### src/rtl/vga_timing_pkg.sv
// Shared constants for the VGA timing generator.
// Holds the 640x480@60 default line/frame geometry, the derived totals,
// coordinate/counter widths and the idle value of the delayed sync bundle.
package vga_timing_pkg;

    localparam int VGA_H_ACTIVE = 640;
    localparam int VGA_H_FP     = 16;
    localparam int VGA_H_SYNC   = 96;
    localparam int VGA_H_BP     = 48;

    localparam int VGA_V_ACTIVE = 480;
    localparam int VGA_V_FP     = 10;
    localparam int VGA_V_SYNC   = 2;
    localparam int VGA_V_BP     = 33;

    localparam int VGA_H_TOTAL  = VGA_H_ACTIVE + VGA_H_FP + VGA_H_SYNC + VGA_H_BP;
    localparam int VGA_V_TOTAL  = VGA_V_ACTIVE + VGA_V_FP + VGA_V_SYNC + VGA_V_BP;

    localparam int CNT_W = 10;
    localparam int X_W   = 10;
    localparam int Y_W   = 9;

    // {hs_n, vs_n, blank_n} while idle: both syncs released, video blanked.
    localparam logic [2:0] SYNC_IDLE = 3'b110;

endpackage

### src/rtl/vga_delay_line.sv
// Fixed-depth shift register used to align sync/blank with the
// downstream registered colour path.
// Ports:
//   clk_i  - clock
//   rst_i  - asynchronous active-high reset, loads RST_VAL into every stage
//   d_i    - input word
//   q_o    - input word delayed by DEPTH clocks (combinational pass-through when DEPTH=0)
module vga_delay_line #(
    parameter int                DEPTH   = 2,
    parameter int                WIDTH   = 3,
    parameter logic [WIDTH-1:0]  RST_VAL = '0
) (
    input  logic             clk_i,
    input  logic             rst_i,
    input  logic [WIDTH-1:0] d_i,
    output logic [WIDTH-1:0] q_o
);

    generate
        if (DEPTH == 0) begin : g_bypass
            logic unused_clk_rst;
            assign unused_clk_rst = clk_i ^ rst_i;
            assign q_o = d_i;
        end else begin : g_pipe
            logic [WIDTH-1:0] stage_q [DEPTH];

            always_ff @(posedge clk_i or posedge rst_i) begin
                if (rst_i) begin
                    for (int i = 0; i < DEPTH; i++) begin
                        stage_q[i] <= RST_VAL;
                    end
                end else begin
                    stage_q[0] <= d_i;
                    for (int i = 1; i < DEPTH; i++) begin
                        stage_q[i] <= stage_q[i-1];
                    end
                end
            end

            assign q_o = stage_q[DEPTH-1];
        end
    endgenerate

endmodule

### src/rtl/vga_timing_gen.sv
// Pixel-timing generator for the VGA path.
// Free-running horizontal/vertical counters on the pixel clock; presents
// active-area coordinates and line/frame markers aligned with the counters,
// and sync/blank delayed by PIX_LATENCY to match the downstream colour stage.
// Ports:
//   iVGA_CLK      - pixel clock
//   iRST          - asynchronous active-high reset
//   oVGA_X/Y      - active-area coordinates, forced to 0 outside the active area
//   oActive       - counters are inside the active area
//   oLine_Start   - h_cnt at 0
//   oFrame_Start  - h_cnt and v_cnt at 0
//   oVGA_HS/VS    - active-low syncs, delayed PIX_LATENCY clocks
//   oVGA_BLANK_n  - high during active video, delayed PIX_LATENCY clocks
module vga_timing_gen
    import vga_timing_pkg::*;
#(
    parameter int H_ACTIVE    = VGA_H_ACTIVE,
    parameter int H_FP        = VGA_H_FP,
    parameter int H_SYNC      = VGA_H_SYNC,
    parameter int H_BP        = VGA_H_BP,
    parameter int V_ACTIVE    = VGA_V_ACTIVE,
    parameter int V_FP        = VGA_V_FP,
    parameter int V_SYNC      = VGA_V_SYNC,
    parameter int V_BP        = VGA_V_BP,
    parameter int PIX_LATENCY = 2
) (
    input  logic           iVGA_CLK,
    input  logic           iRST,
    output logic [X_W-1:0] oVGA_X,
    output logic [Y_W-1:0] oVGA_Y,
    output logic           oActive,
    output logic           oLine_Start,
    output logic           oFrame_Start,
    output logic           oVGA_HS,
    output logic           oVGA_VS,
    output logic           oVGA_BLANK_n
);

    localparam int H_TOTAL      = H_ACTIVE + H_FP + H_SYNC + H_BP;
    localparam int V_TOTAL      = V_ACTIVE + V_FP + V_SYNC + V_BP;
    localparam int H_SYNC_START = H_ACTIVE + H_FP;
    localparam int H_SYNC_END   = H_SYNC_START + H_SYNC;
    localparam int V_SYNC_START = V_ACTIVE + V_FP;
    localparam int V_SYNC_END   = V_SYNC_START + V_SYNC;

    logic [CNT_W-1:0] h_cnt_q, h_cnt_d;
    logic [CNT_W-1:0] v_cnt_q, v_cnt_d;
    logic             h_wrap, v_wrap;
    logic             active, hs_raw_n, vs_raw_n;
    logic [2:0]       sync_raw, sync_dly;

    always_ff @(posedge iVGA_CLK or posedge iRST) begin
        if (iRST) begin
            h_cnt_q <= '0;
            v_cnt_q <= '0;
        end else begin
            h_cnt_q <= h_cnt_d;
            v_cnt_q <= v_cnt_d;
        end
    end

    // v_cnt only moves on the h_cnt wrap clock, so both wrap on the same edge.
    always_comb begin
        h_wrap  = (h_cnt_q == CNT_W'(H_TOTAL - 1));
        v_wrap  = (v_cnt_q == CNT_W'(V_TOTAL - 1));
        h_cnt_d = h_wrap ? '0 : h_cnt_q + CNT_W'(1);
        v_cnt_d = v_cnt_q;
        if (h_wrap) begin
            v_cnt_d = v_wrap ? '0 : v_cnt_q + CNT_W'(1);
        end
    end

    always_comb begin
        active   = (h_cnt_q < CNT_W'(H_ACTIVE)) && (v_cnt_q < CNT_W'(V_ACTIVE));
        hs_raw_n = !((h_cnt_q >= CNT_W'(H_SYNC_START)) && (h_cnt_q < CNT_W'(H_SYNC_END)));
        vs_raw_n = !((v_cnt_q >= CNT_W'(V_SYNC_START)) && (v_cnt_q < CNT_W'(V_SYNC_END)));
    end

    // Coordinates are zeroed outside the active area so downstream
    // comparisons never see porch/sync counter values.
    assign oVGA_X       = active ? h_cnt_q[X_W-1:0] : '0;
    assign oVGA_Y       = active ? v_cnt_q[Y_W-1:0] : '0;
    assign oActive      = active;
    assign oLine_Start  = (h_cnt_q == '0);
    assign oFrame_Start = (h_cnt_q == '0) && (v_cnt_q == '0);

    assign sync_raw = {hs_raw_n, vs_raw_n, active};

    vga_delay_line #(
        .DEPTH   (PIX_LATENCY),
        .WIDTH   (3),
        .RST_VAL (SYNC_IDLE)
    ) u_sync_dly (
        .clk_i (iVGA_CLK),
        .rst_i (iRST),
        .d_i   (sync_raw),
        .q_o   (sync_dly)
    );

    assign oVGA_HS      = sync_dly[2];
    assign oVGA_VS      = sync_dly[1];
    assign oVGA_BLANK_n = sync_dly[0];

endmodule

### config.mk
export PLATFORM = asap7
export DESIGN_NAME = vga_timing_gen
export DESIGN_NICKNAME = d
export VERILOG_FILES = /design/src/rtl/vga_timing_pkg.sv /design/src/rtl/vga_delay_line.sv /design/src/rtl/vga_timing_gen.sv
export SDC_FILE = /design/constraint.sdc
export NUM_CORES = 1
export LEC_CHECK = 0
export ABC_AREA = 1
export BUFFER_PORTS_ARGS = -buffer_cell BUFx2_ASAP7_75t_R
export CORE_MARGIN = 1
export CORE_UTILIZATION = 30
export CORNER = TC
export CTS_CLUSTER_DIAMETER = 50
export DETAILED_ROUTE_END_ITERATION = 7
export GPL_TIMING_DRIVEN = 1
export SETUP_SLACK_MARGIN = 30.0
export SYNTH_ARGS = -nofsm -noshare
export SYNTH_HDL_FRONTEND = slang
export SYNTH_SLANG_ARGS = --single-unit
### constraint.sdc
# times in ps, capacitances in fF
create_clock -name iVGA_CLK -period 220 [get_ports iVGA_CLK]
set_clock_uncertainty 15 [all_clocks]
set_input_delay 22 -clock iVGA_CLK [delete_from_list [all_inputs] [get_ports iVGA_CLK]]
set_output_delay 22 -clock iVGA_CLK [all_outputs]
set_load 0.5 [all_outputs]
### Yosys cells after proc, flatten, opt, wreduce, memory -nomap -nowiden

Cells that the tools add are included.

* register bits after elaboration: 26
* input bits: 2
* output and inout bits: 25
* logic and storage cells: 26

* add/sub/neg operators: 2
* order comparisons: 6
* eq/ne operators: 2
* multiplexer cells: 4
* reductions and logical operators: 8

Operator list (count)
* $mux 10: 3
* $add 10x1->10 const B: 2
* $eq 10x10->1 const B: 2
* $logic_not 10->1: 2
* $lt 10x10->1 const B: 2
* $lt 10x9->1 const B: 2
* $ge 10x10->1 const B: 1
* $ge 10x9->1 const B: 1
* $mux 9: 1
* $logic_and 1x1->1: 4
* $logic_not 1->1: 2

### Depth between registers and ports, before layout

Gate-level depths: netlist of the first run.

* word-level depth: 3
* depth in mapped cells: 7
* depth with buffers taken out: 6

### Modules after synthesis

Synthesis of the first run repeated with hierarchy kept, for this count alone.

* cell total of the unflattened synthesis: 193
* area total of the unflattened synthesis: 28.227 um2

By module, submodules not included
* vga_timing_gen: instances 1, cells each 176, area an instance 25.180 um2, seq. area each 7.582 um2
* vga_delay_line: instances 1, cells each 17, area an instance 3.047 um2, seq. area each 2.274 um2

### Worst setup path after synthesis of the first run

OpenSTA, ideal clock, no wires.

* kind: register to register
* start: register v_cnt_q[6]
* end: register u_sync_dly.g_pipe.stage_q[3] (netlist name)
* library setup time: 26.4 ps
* arrival time: 213.5 ps
* data required time: 178.6 ps
* path slack: -34.9 ps
* stages on the path, launching flop included: 7
* path buffers: 1
* clock period less this slack: 254.9 ps
* cells stage by stage: DFFASRHQNx1 NOR2x2 NAND2x2 INVx2 AND3x4 BUFx6f NOR2x2

* cells in the longest elaborated chain, start to end: 2

Ends and longest elaborated chain
* start, declared: line vga_timing_gen.sv:47 `logic [CNT_W-1:0] v_cnt_q, v_cnt_d;`
* start signal, assigned: line vga_timing_gen.sv:58 `v_cnt_q <= v_cnt_d;`
* $lt 10x9->1: line vga_timing_gen.sv:74 `active = (h_cnt_q < CNT_W'(H_ACTIVE)) && (v_cnt_q < CNT_W'(V_ACTIVE));`
* $logic_and 1x1->1: line vga_timing_gen.sv:74
* net oActive: line vga_timing_gen.sv:31 `output logic oActive,`
* end signal, assigned by index: line vga_delay_line.sv:35 `stage_q[i] <= stage_q[i-1];`
* end, declared: line vga_delay_line.sv:25 `logic [WIDTH-1:0] stage_q [DEPTH];`

The timed path passes the listed nets, and every way through them passes these cells.
A chain may end at the register's enable or synchronous reset.

### Final worst setup path of the first run

* start: register h_cnt_q[8]
* end: output port oVGA_Y[6]

* cells in the longest elaborated chain, start to end: 3

Ends and longest elaborated chain
* start, declared: line vga_timing_gen.sv:46 `logic [CNT_W-1:0] h_cnt_q, h_cnt_d;`
* start signal, assigned: line vga_timing_gen.sv:57 `h_cnt_q <= h_cnt_d;`
* $lt 10x10->1: line vga_timing_gen.sv:74
* $logic_and 1x1->1: line vga_timing_gen.sv:74
* $mux 9: line vga_timing_gen.sv:82 `assign oVGA_Y = active ? v_cnt_q[Y_W-1:0] : '0;`
* end, declared: line vga_timing_gen.sv:30 `output logic [Y_W-1:0] oVGA_Y,`

Every way passes these cells.

==> results.toml, run 1 <==
[clocking]
path_clk_slew_ps = 46
cts_made_buffers = 3
clock_sinks = 26
cts_tree = "done"
h-tree-depth = 1
cts_root_buf = "BUFx2"
insertion_delay_ps = 52
cts_max_path_buffers = 2

[routing]
drtIter0Drc = 35
route.m4.wl_um = 35
num_vias = 2019
wl_m3_um = 295
wl_m2_um = 247
firstDrtPassIters = 2
viasPerCell = 5.16
wl_per_cell_um = 1.51
drc = 0
drtAntennaViolNets = 0
totalWireLength_um = 589

[worst_setup_path]
worstSetupPathType = "reg -> out"
r2r-start = "h_cnt_q[9]"
worst-endpoint-required_ps = 183
cp_num_buf_inv = 2
cp-start-kind = "register"
crit_chain = "AND3x1 > OR3x2 > BUFx10 > NOR3x2 > BUFx3"
endpoint_kind = "output port"
path_delay_family = "simple AND/OR/NAND/NOR gates"
arrival_ps = 279
crit_start = "h_cnt_q[8]"
crit_path_top_delay_cell = "DFFASRHQNx1"
critPathMaxStageDelay_ps = 83
critPathMaxFanout = 5

[synthesis]
synth_area_um2 = 28.9
async_flop_share_pct = 100
ys_top_cells_by_area = "DFFASRHQNx1 34%, NOR3x2 11%, NOR3x1 7.2%, NAND2x1 5.1%, XOR2x2 5.0%"
yosys_warnings = 1
ys_seq_area_share_pct = 34.1
synthFlopType = "DFFASRHQNx1"
yosys.area.top_type = "DFFASRHQNx1"
syn_inst = 185
synth_top_area_share_pct = 34.1
avgSynthCellArea_um2 = 0.156
synth-seq-cells = 26
synth.distinct_cells = 28

[timing]
final.setup.worst_slack_ps = -96.4
hold_viol = 0
rsz0062_at_grt = "yes"
worst_pin_slew_ps = 126
finalCritPeriodShare_pct = 144
slew_headroom_pct = 60.6
setup_viol = 41
slew_viol_final = 0
hold_slack_ps = 7.92
period_minus_slack_ps = 316
fmax_ghz = 3.16

[placed_design]
place_congestion = 0.546
placed_cells = 362
place_hpwl_um = 453
io_buffers = 26
place_worst_setup_slack_ps = -31.2
dpl_cell_area_um2 = 38.7

[floorplanning]
dieHeight_um = 11.8
fp.dieW_um = 11.8
io_pins = 27
start_util_pct = 30.4
num_rows = 36
core_um2 = 95.0
die_area_um2 = 140

[final_layout]
final_design_area_no_fill_um2 = 44.0
layout_common_cells = "87 x BUFx3, 26 x DFFASRHQNx1, 26 x TIEHIx1"
final_common_cell = "BUFx3"
nets = 322
num_antenna_cells = 0
drive_gt1_share_pct = 56.1
area_delta_synth_final_pct = 52.0
nFillCells = 499
regArea_um2 = 9.86
final_cells = 391
multi_input_area_um2 = 17.2

[power]
p_leak_uw = 0.0530
fin_total_pwr_uw = 170
p_per_area_nw_per_um2 = 3880
vdd_drop_max_mv = 1.74

[status]
status = "complete, but fails checks"
violations = "negative setup slack"

[grt]
grt_overflow_total = 0
grt_start_max_net_pins = 15
grt_pass1_vias = 2025
grt_pass1_wl_um = 960
grt_usage_pct = 5.47

[job]
maxCapViolations = 0

[worst_hold_path]
min_path_type = "in -> async"
==> final cells by class <==
| cell class | instances | share of cell area (%) |
|---|---|---|
| Clock buffer | 4 | 0.896 |
| Timing Repair Buffer | 118 | 27.5 |
| Inverter | 26 | 2.65 |
| Multi-Input combinational cell | 119 | 39.2 |
| Sequential cell | 26 | 22.4 |
| Tap cell | 72 | 4.78 |
| Tie cell | 26 | 2.59 |
==> power breakdown <==
| part | internal [uW] | total, uW | switching [uW] |
|---|---|---|---|
| Sequential | 89.8 | 89.8 | 0 |
| Combinational | 1.37 | 7.76 | 6.35 |
| Clock | 29.4 | 72.9 | 43.4 |
==> per-layer routing <==
layer,share of wire [%],track usage [%]
M7,0,0
M6,0,0
M5,1.9,1.23
M4,5.9,1.42
M3,50,11.0
M2,42,13.1
==> path summary, 6_finish.rpt <==
path | endpoint | slack (ps) | depth (start not counted)
min in group iVGA_CLK | u_sync_dly.q_o[1] | 27 | 1
hold reg to reg | u_sync_dly.q_o[1] | 27 | 1
setup / recovery | oVGA_Y[6] | -96 | 5
setup reg to reg | v_cnt_q[4] | -43 | 8
hold / removal | u_sync_dly.q_o[0] | 8 | 4
max in group asynchronous | v_cnt_q[7] | 102 | 5
==> synth_stat cells (2+ instances only) <==
master / count
BUFx5: 2
OR4x1: 2
AOI21x1: 6
DFFASRHQNx1: 26
INVx1: 24
BUFx6f: 7
BUFx4f: 2
AND2x2: 3
NOR2x1: 13
INVx2: 2
OA21x2: 2
NOR3x1: 13
OR3x1: 4
NAND2x2: 5
OAI21x1: 8
AND3x1: 5
AO21x1: 2
NAND3x1: 6
XOR2x2: 9
NOR3x2: 11
NAND2x1: 17
NOR2x2: 8
BUFx3: 2
OR2x2: 2
==> through the flow <==
| stage | setup TNS, ps | utilization [%] |
|---|---|---|
| final | -2525 | 46.3 |
| after global routing | -2890 | 46.3 |
| after CTS | -2517 | 44.9 |
| after detailed placement | -902 | 40.8 |
| after global placement | -868 | 40.8 |
| after floorplan | -734 | - |
==> state kept, by name, indices dropped and copies added, names as in the netlist <==
name / flops
v_cnt_q: 10
h_cnt_q: 10
u_sync_dly.q_o: 3
u_sync_dly.g_pipe.stage_q: 3
==> repair_timing <==
item,4_1_cts,5_1_grt
setup endpoints to repair,42,44
resized for setup,44,16
setup buffers,15,5
endpoints found under the hold margin,12,0
hold buffers,2,0
pin swaps,15,14
gates cloned,1,2
==> cell families (layout without fill, tap and decap cells) <==
logic type                Yosys count  count (layout)  synth area share, %
buffers and inverters              39             148                 9.78
DFF                                26              26                 34.1
xor gates and xnor gates            9               9                 4.99
AOI/OAI and AO/OA                  20              20                 8.07
other                               1              26                0.151
and+or+nand+nor                    90              90                 42.9
==> worst reg2reg max path: stages (launching register included) <==
cell and delay, ps:
DFFASRHQNx1 69, BUFx3 25, NOR2x2 12, BUFx6f 22
NAND2x2 11, NOR2x1 14, NAND2x2 28, NOR2x1 18
XOR2x2 34
No activity file was read; power rests on OpenSTA's default activity.
==> run 2: changes to the inputs <==
ABC_AREA = unset   (was 1)
clock period = 335 ps   (was 220 ps; I/O delays follow)
==> results.toml, run 2 <==
[clocking]
cts_root_buf = "BUFx2"
hold_buffers = 0
cts_max_path_buffers = 2
cts_made_buffers = 3
h-tree-depth = 1
path_clk_slew_ps = 45
insertion_delay_ps = 51
clock_sinks = 26
cts_tree = "done"

[placed_design]
place_hpwl_um = 309
dpl_cell_area_um2 = 26.5
io_buffers = 26
place_congestion = 0.524
placed_cells = 266

[synthesis]
synth_comb_area_leader = "simple AND/OR/NAND/NOR gates"
syn_inst = 152
synthAdderAreaFrac_pct = 0
ys_top_cells_by_area = "DFFASRHQNx1 46%, NOR2x1 8.9%, OR4x1 4.3%, INVx1 4.1%, XNOR2x2 3.7%"
synth_common_cells = "26 x DFFASRHQNx1, 22 x NOR2x1, 20 x INVx1, 9 x OR3x1, 9 x OR4x1"
synth-xor-area-share_pct = 7.44
synth_compound_area_share_pct = 8.53
synth-seq-cells = 26
synth-simple-area-share_pct = 29.6
synthFlopType = "DFFASRHQNx1"
synth_most_common_cell = "DFFASRHQNx1"
synth_top_area_share_pct = 45.7
ys_seq_area_share_pct = 45.7
synth.distinct_cells = 26
async_flop_share_pct = 100
yosys_warnings = 1
yosys.area.top_type = "DFFASRHQNx1"
synth_area_um2 = 21.5
avgSynthCellArea_um2 = 0.142

[routing]
firstDrtPassIters = 3
totalWireLength_um = 432
wl_m3_um = 207
wl_m2_um = 176
drtIter0Drc = 37
viasPerCell = 5.67
route.m4.wl_um = 43
num_vias = 1610
drtAntennaViolNets = 0
wl_per_cell_um = 1.52
drc = 0

[grt]
grt_start_max_net_pins = 20
grt_usage_pct = 4.91
grt_pass1_vias = 1432
grt_overflow_total = 0
grt_pass1_wl_um = 699

[worst_setup_path]
r2r_slack_ps = 39
worstSetupPathType = "reg -> out"
crit_start = "h_cnt_q[7]"
worst-endpoint-required_ps = 287
arrival_ps = 293
critPathMaxFanout = 2
r2r-start = "h_cnt_q[7]"
endpoint_kind = "output port"
cp-start-kind = "register"

[floorplanning]
num_rows = 31
core_um2 = 70.5
start_util_pct = 30.6
io_pins = 27
die_area_um2 = 110
dieHeight_um = 10.5
fp.dieW_um = 10.5

[final_layout]
num_antenna_cells = 0
area_delta_synth_final_pct = 36.3
final_design_area_no_fill_um2 = 29.4
drive_gt1_share_pct = 41.4
reg.largest.list = "h_cnt_q: 10 flops, v_cnt_q: 10 flops"
final_common_cell = "BUFx3"
final_cells = 284
nets = 225
layout_common_cells = "43 x BUFx3, 26 x DFFASRHQNx1, 26 x TIEHIx1"
nFillCells = 369
regArea_um2 = 9.86
multi_input_area_um2 = 10.4

[job]
maxCapViolations = 0

[timing]
hold_viol = 0
slew_viol_final = 0
final.setup.worst_slack_ps = -6.49
slew_headroom_pct = 46.3
fmax_ghz = 2.93
worst_pin_slew_ps = 172
finalCritPeriodShare_pct = 102
period_minus_slack_ps = 341
setup_viol = 1
rsz0062_at_grt = "yes"

[power]
netSwitchingFraction_pct = 31.2
combPwrFrac_pct = 4.3
p_leak_uw = 0.0297
clkPwrFrac_pct = 37.8
p_per_area_nw_per_um2 = 3470
internal-power_uw = 70.1
switching_power_uw = 31.8
vdd_drop_max_mv = 1.73
pwr-share-seq_pct = 57.9

[status]
violations = "negative setup slack"
status = "complete, but fails checks"

[worst_hold_path]
min_path_type = "in -> async"
## run 2: area by class of cell
cell class,count,share of cell area [%]
Clock inverter,1,0.248
Tie cell,26,3.87
Clock buffer,3,0.745
Timing Repair Buffer,52,16.7
Sequential cell,26,33.6
Inverter,20,3.28
Multi-Input combinational cell,94,35.5
Tap cell,62,6.16
## run 2: what timing repair did
action,4_1_cts,5_1_grt
setup buffers,9,2
setup endpoints to repair,22,22
pin swaps,4,1
gates resized for setup,44,5
gates cloned,3,0
## run 2: worst max-delay path, stage by stage (launching register included)
cell and delay (ps):
DFFASRHQNx1 67, AND2x2 25, AND5x1 41, AND5x1 45, AND5x1 44, BUFx3 19
## run 2: power by group through the flow
stage,clock network (uW),registers (uW),logic (uW)
after detailed placement,0,61.4,4.36
after global routing,42.0,59.0,4.88
after floorplan,0,61.4,3.51
after global placement,0,61.4,4.36
final,38.5,59.0,4.41
after CTS,39.4,59.0,4.37
## run 2: metal layers
metal | part of all wire, % | up-vias | track usage (%)
M1 | - | 626 | -
M4 | 10 | 8 | 2.13
M6 | 0 | 0 | 0
M7 | 0 | - | 0
M5 | 1.2 | 0 | 0.650
M3 | 48 | 81 | 9.45
M2 | 41 | 895 | 11.7
## run 2: worst paths after layout
kind | endpoint | cells after the start
min | u_sync_dly.g_pipe.stage_q[3] | 2
max in group asynchronous | h_cnt_q[0] | 3
max | oFrame_Start | 5
min in group iVGA_CLK | u_sync_dly.q_o[1] | 1
min reg2reg | u_sync_dly.q_o[1] | 1
max reg2reg | v_cnt_q[7] | 6
## run 2: cell families (layout without fill, tap and decap cells)
family          Yosys count  count (layout)
compound gates           17              17
xor+xnor                 10              10
buf+inv                  31              76
flops                    26              26
other cells               1              26
simple gates             67              67
## run 2: per-stage QoR
step	worst slack (ps)	TNS (ps)	power, uW	hold WS (ps)	util, %
detailed placement	44.1	0	65.7	32.4	37.6
floorplan	37.3	0	64.9	29.5	-
global route	-15.7	-63.6	106	3.93	41.6
CTS	-8.00	-8.00	103	2.08	41.0
finish	-6.49	-6.49	102	0.643	41.6
global placement	43.4	0	65.7	31.7	37.6
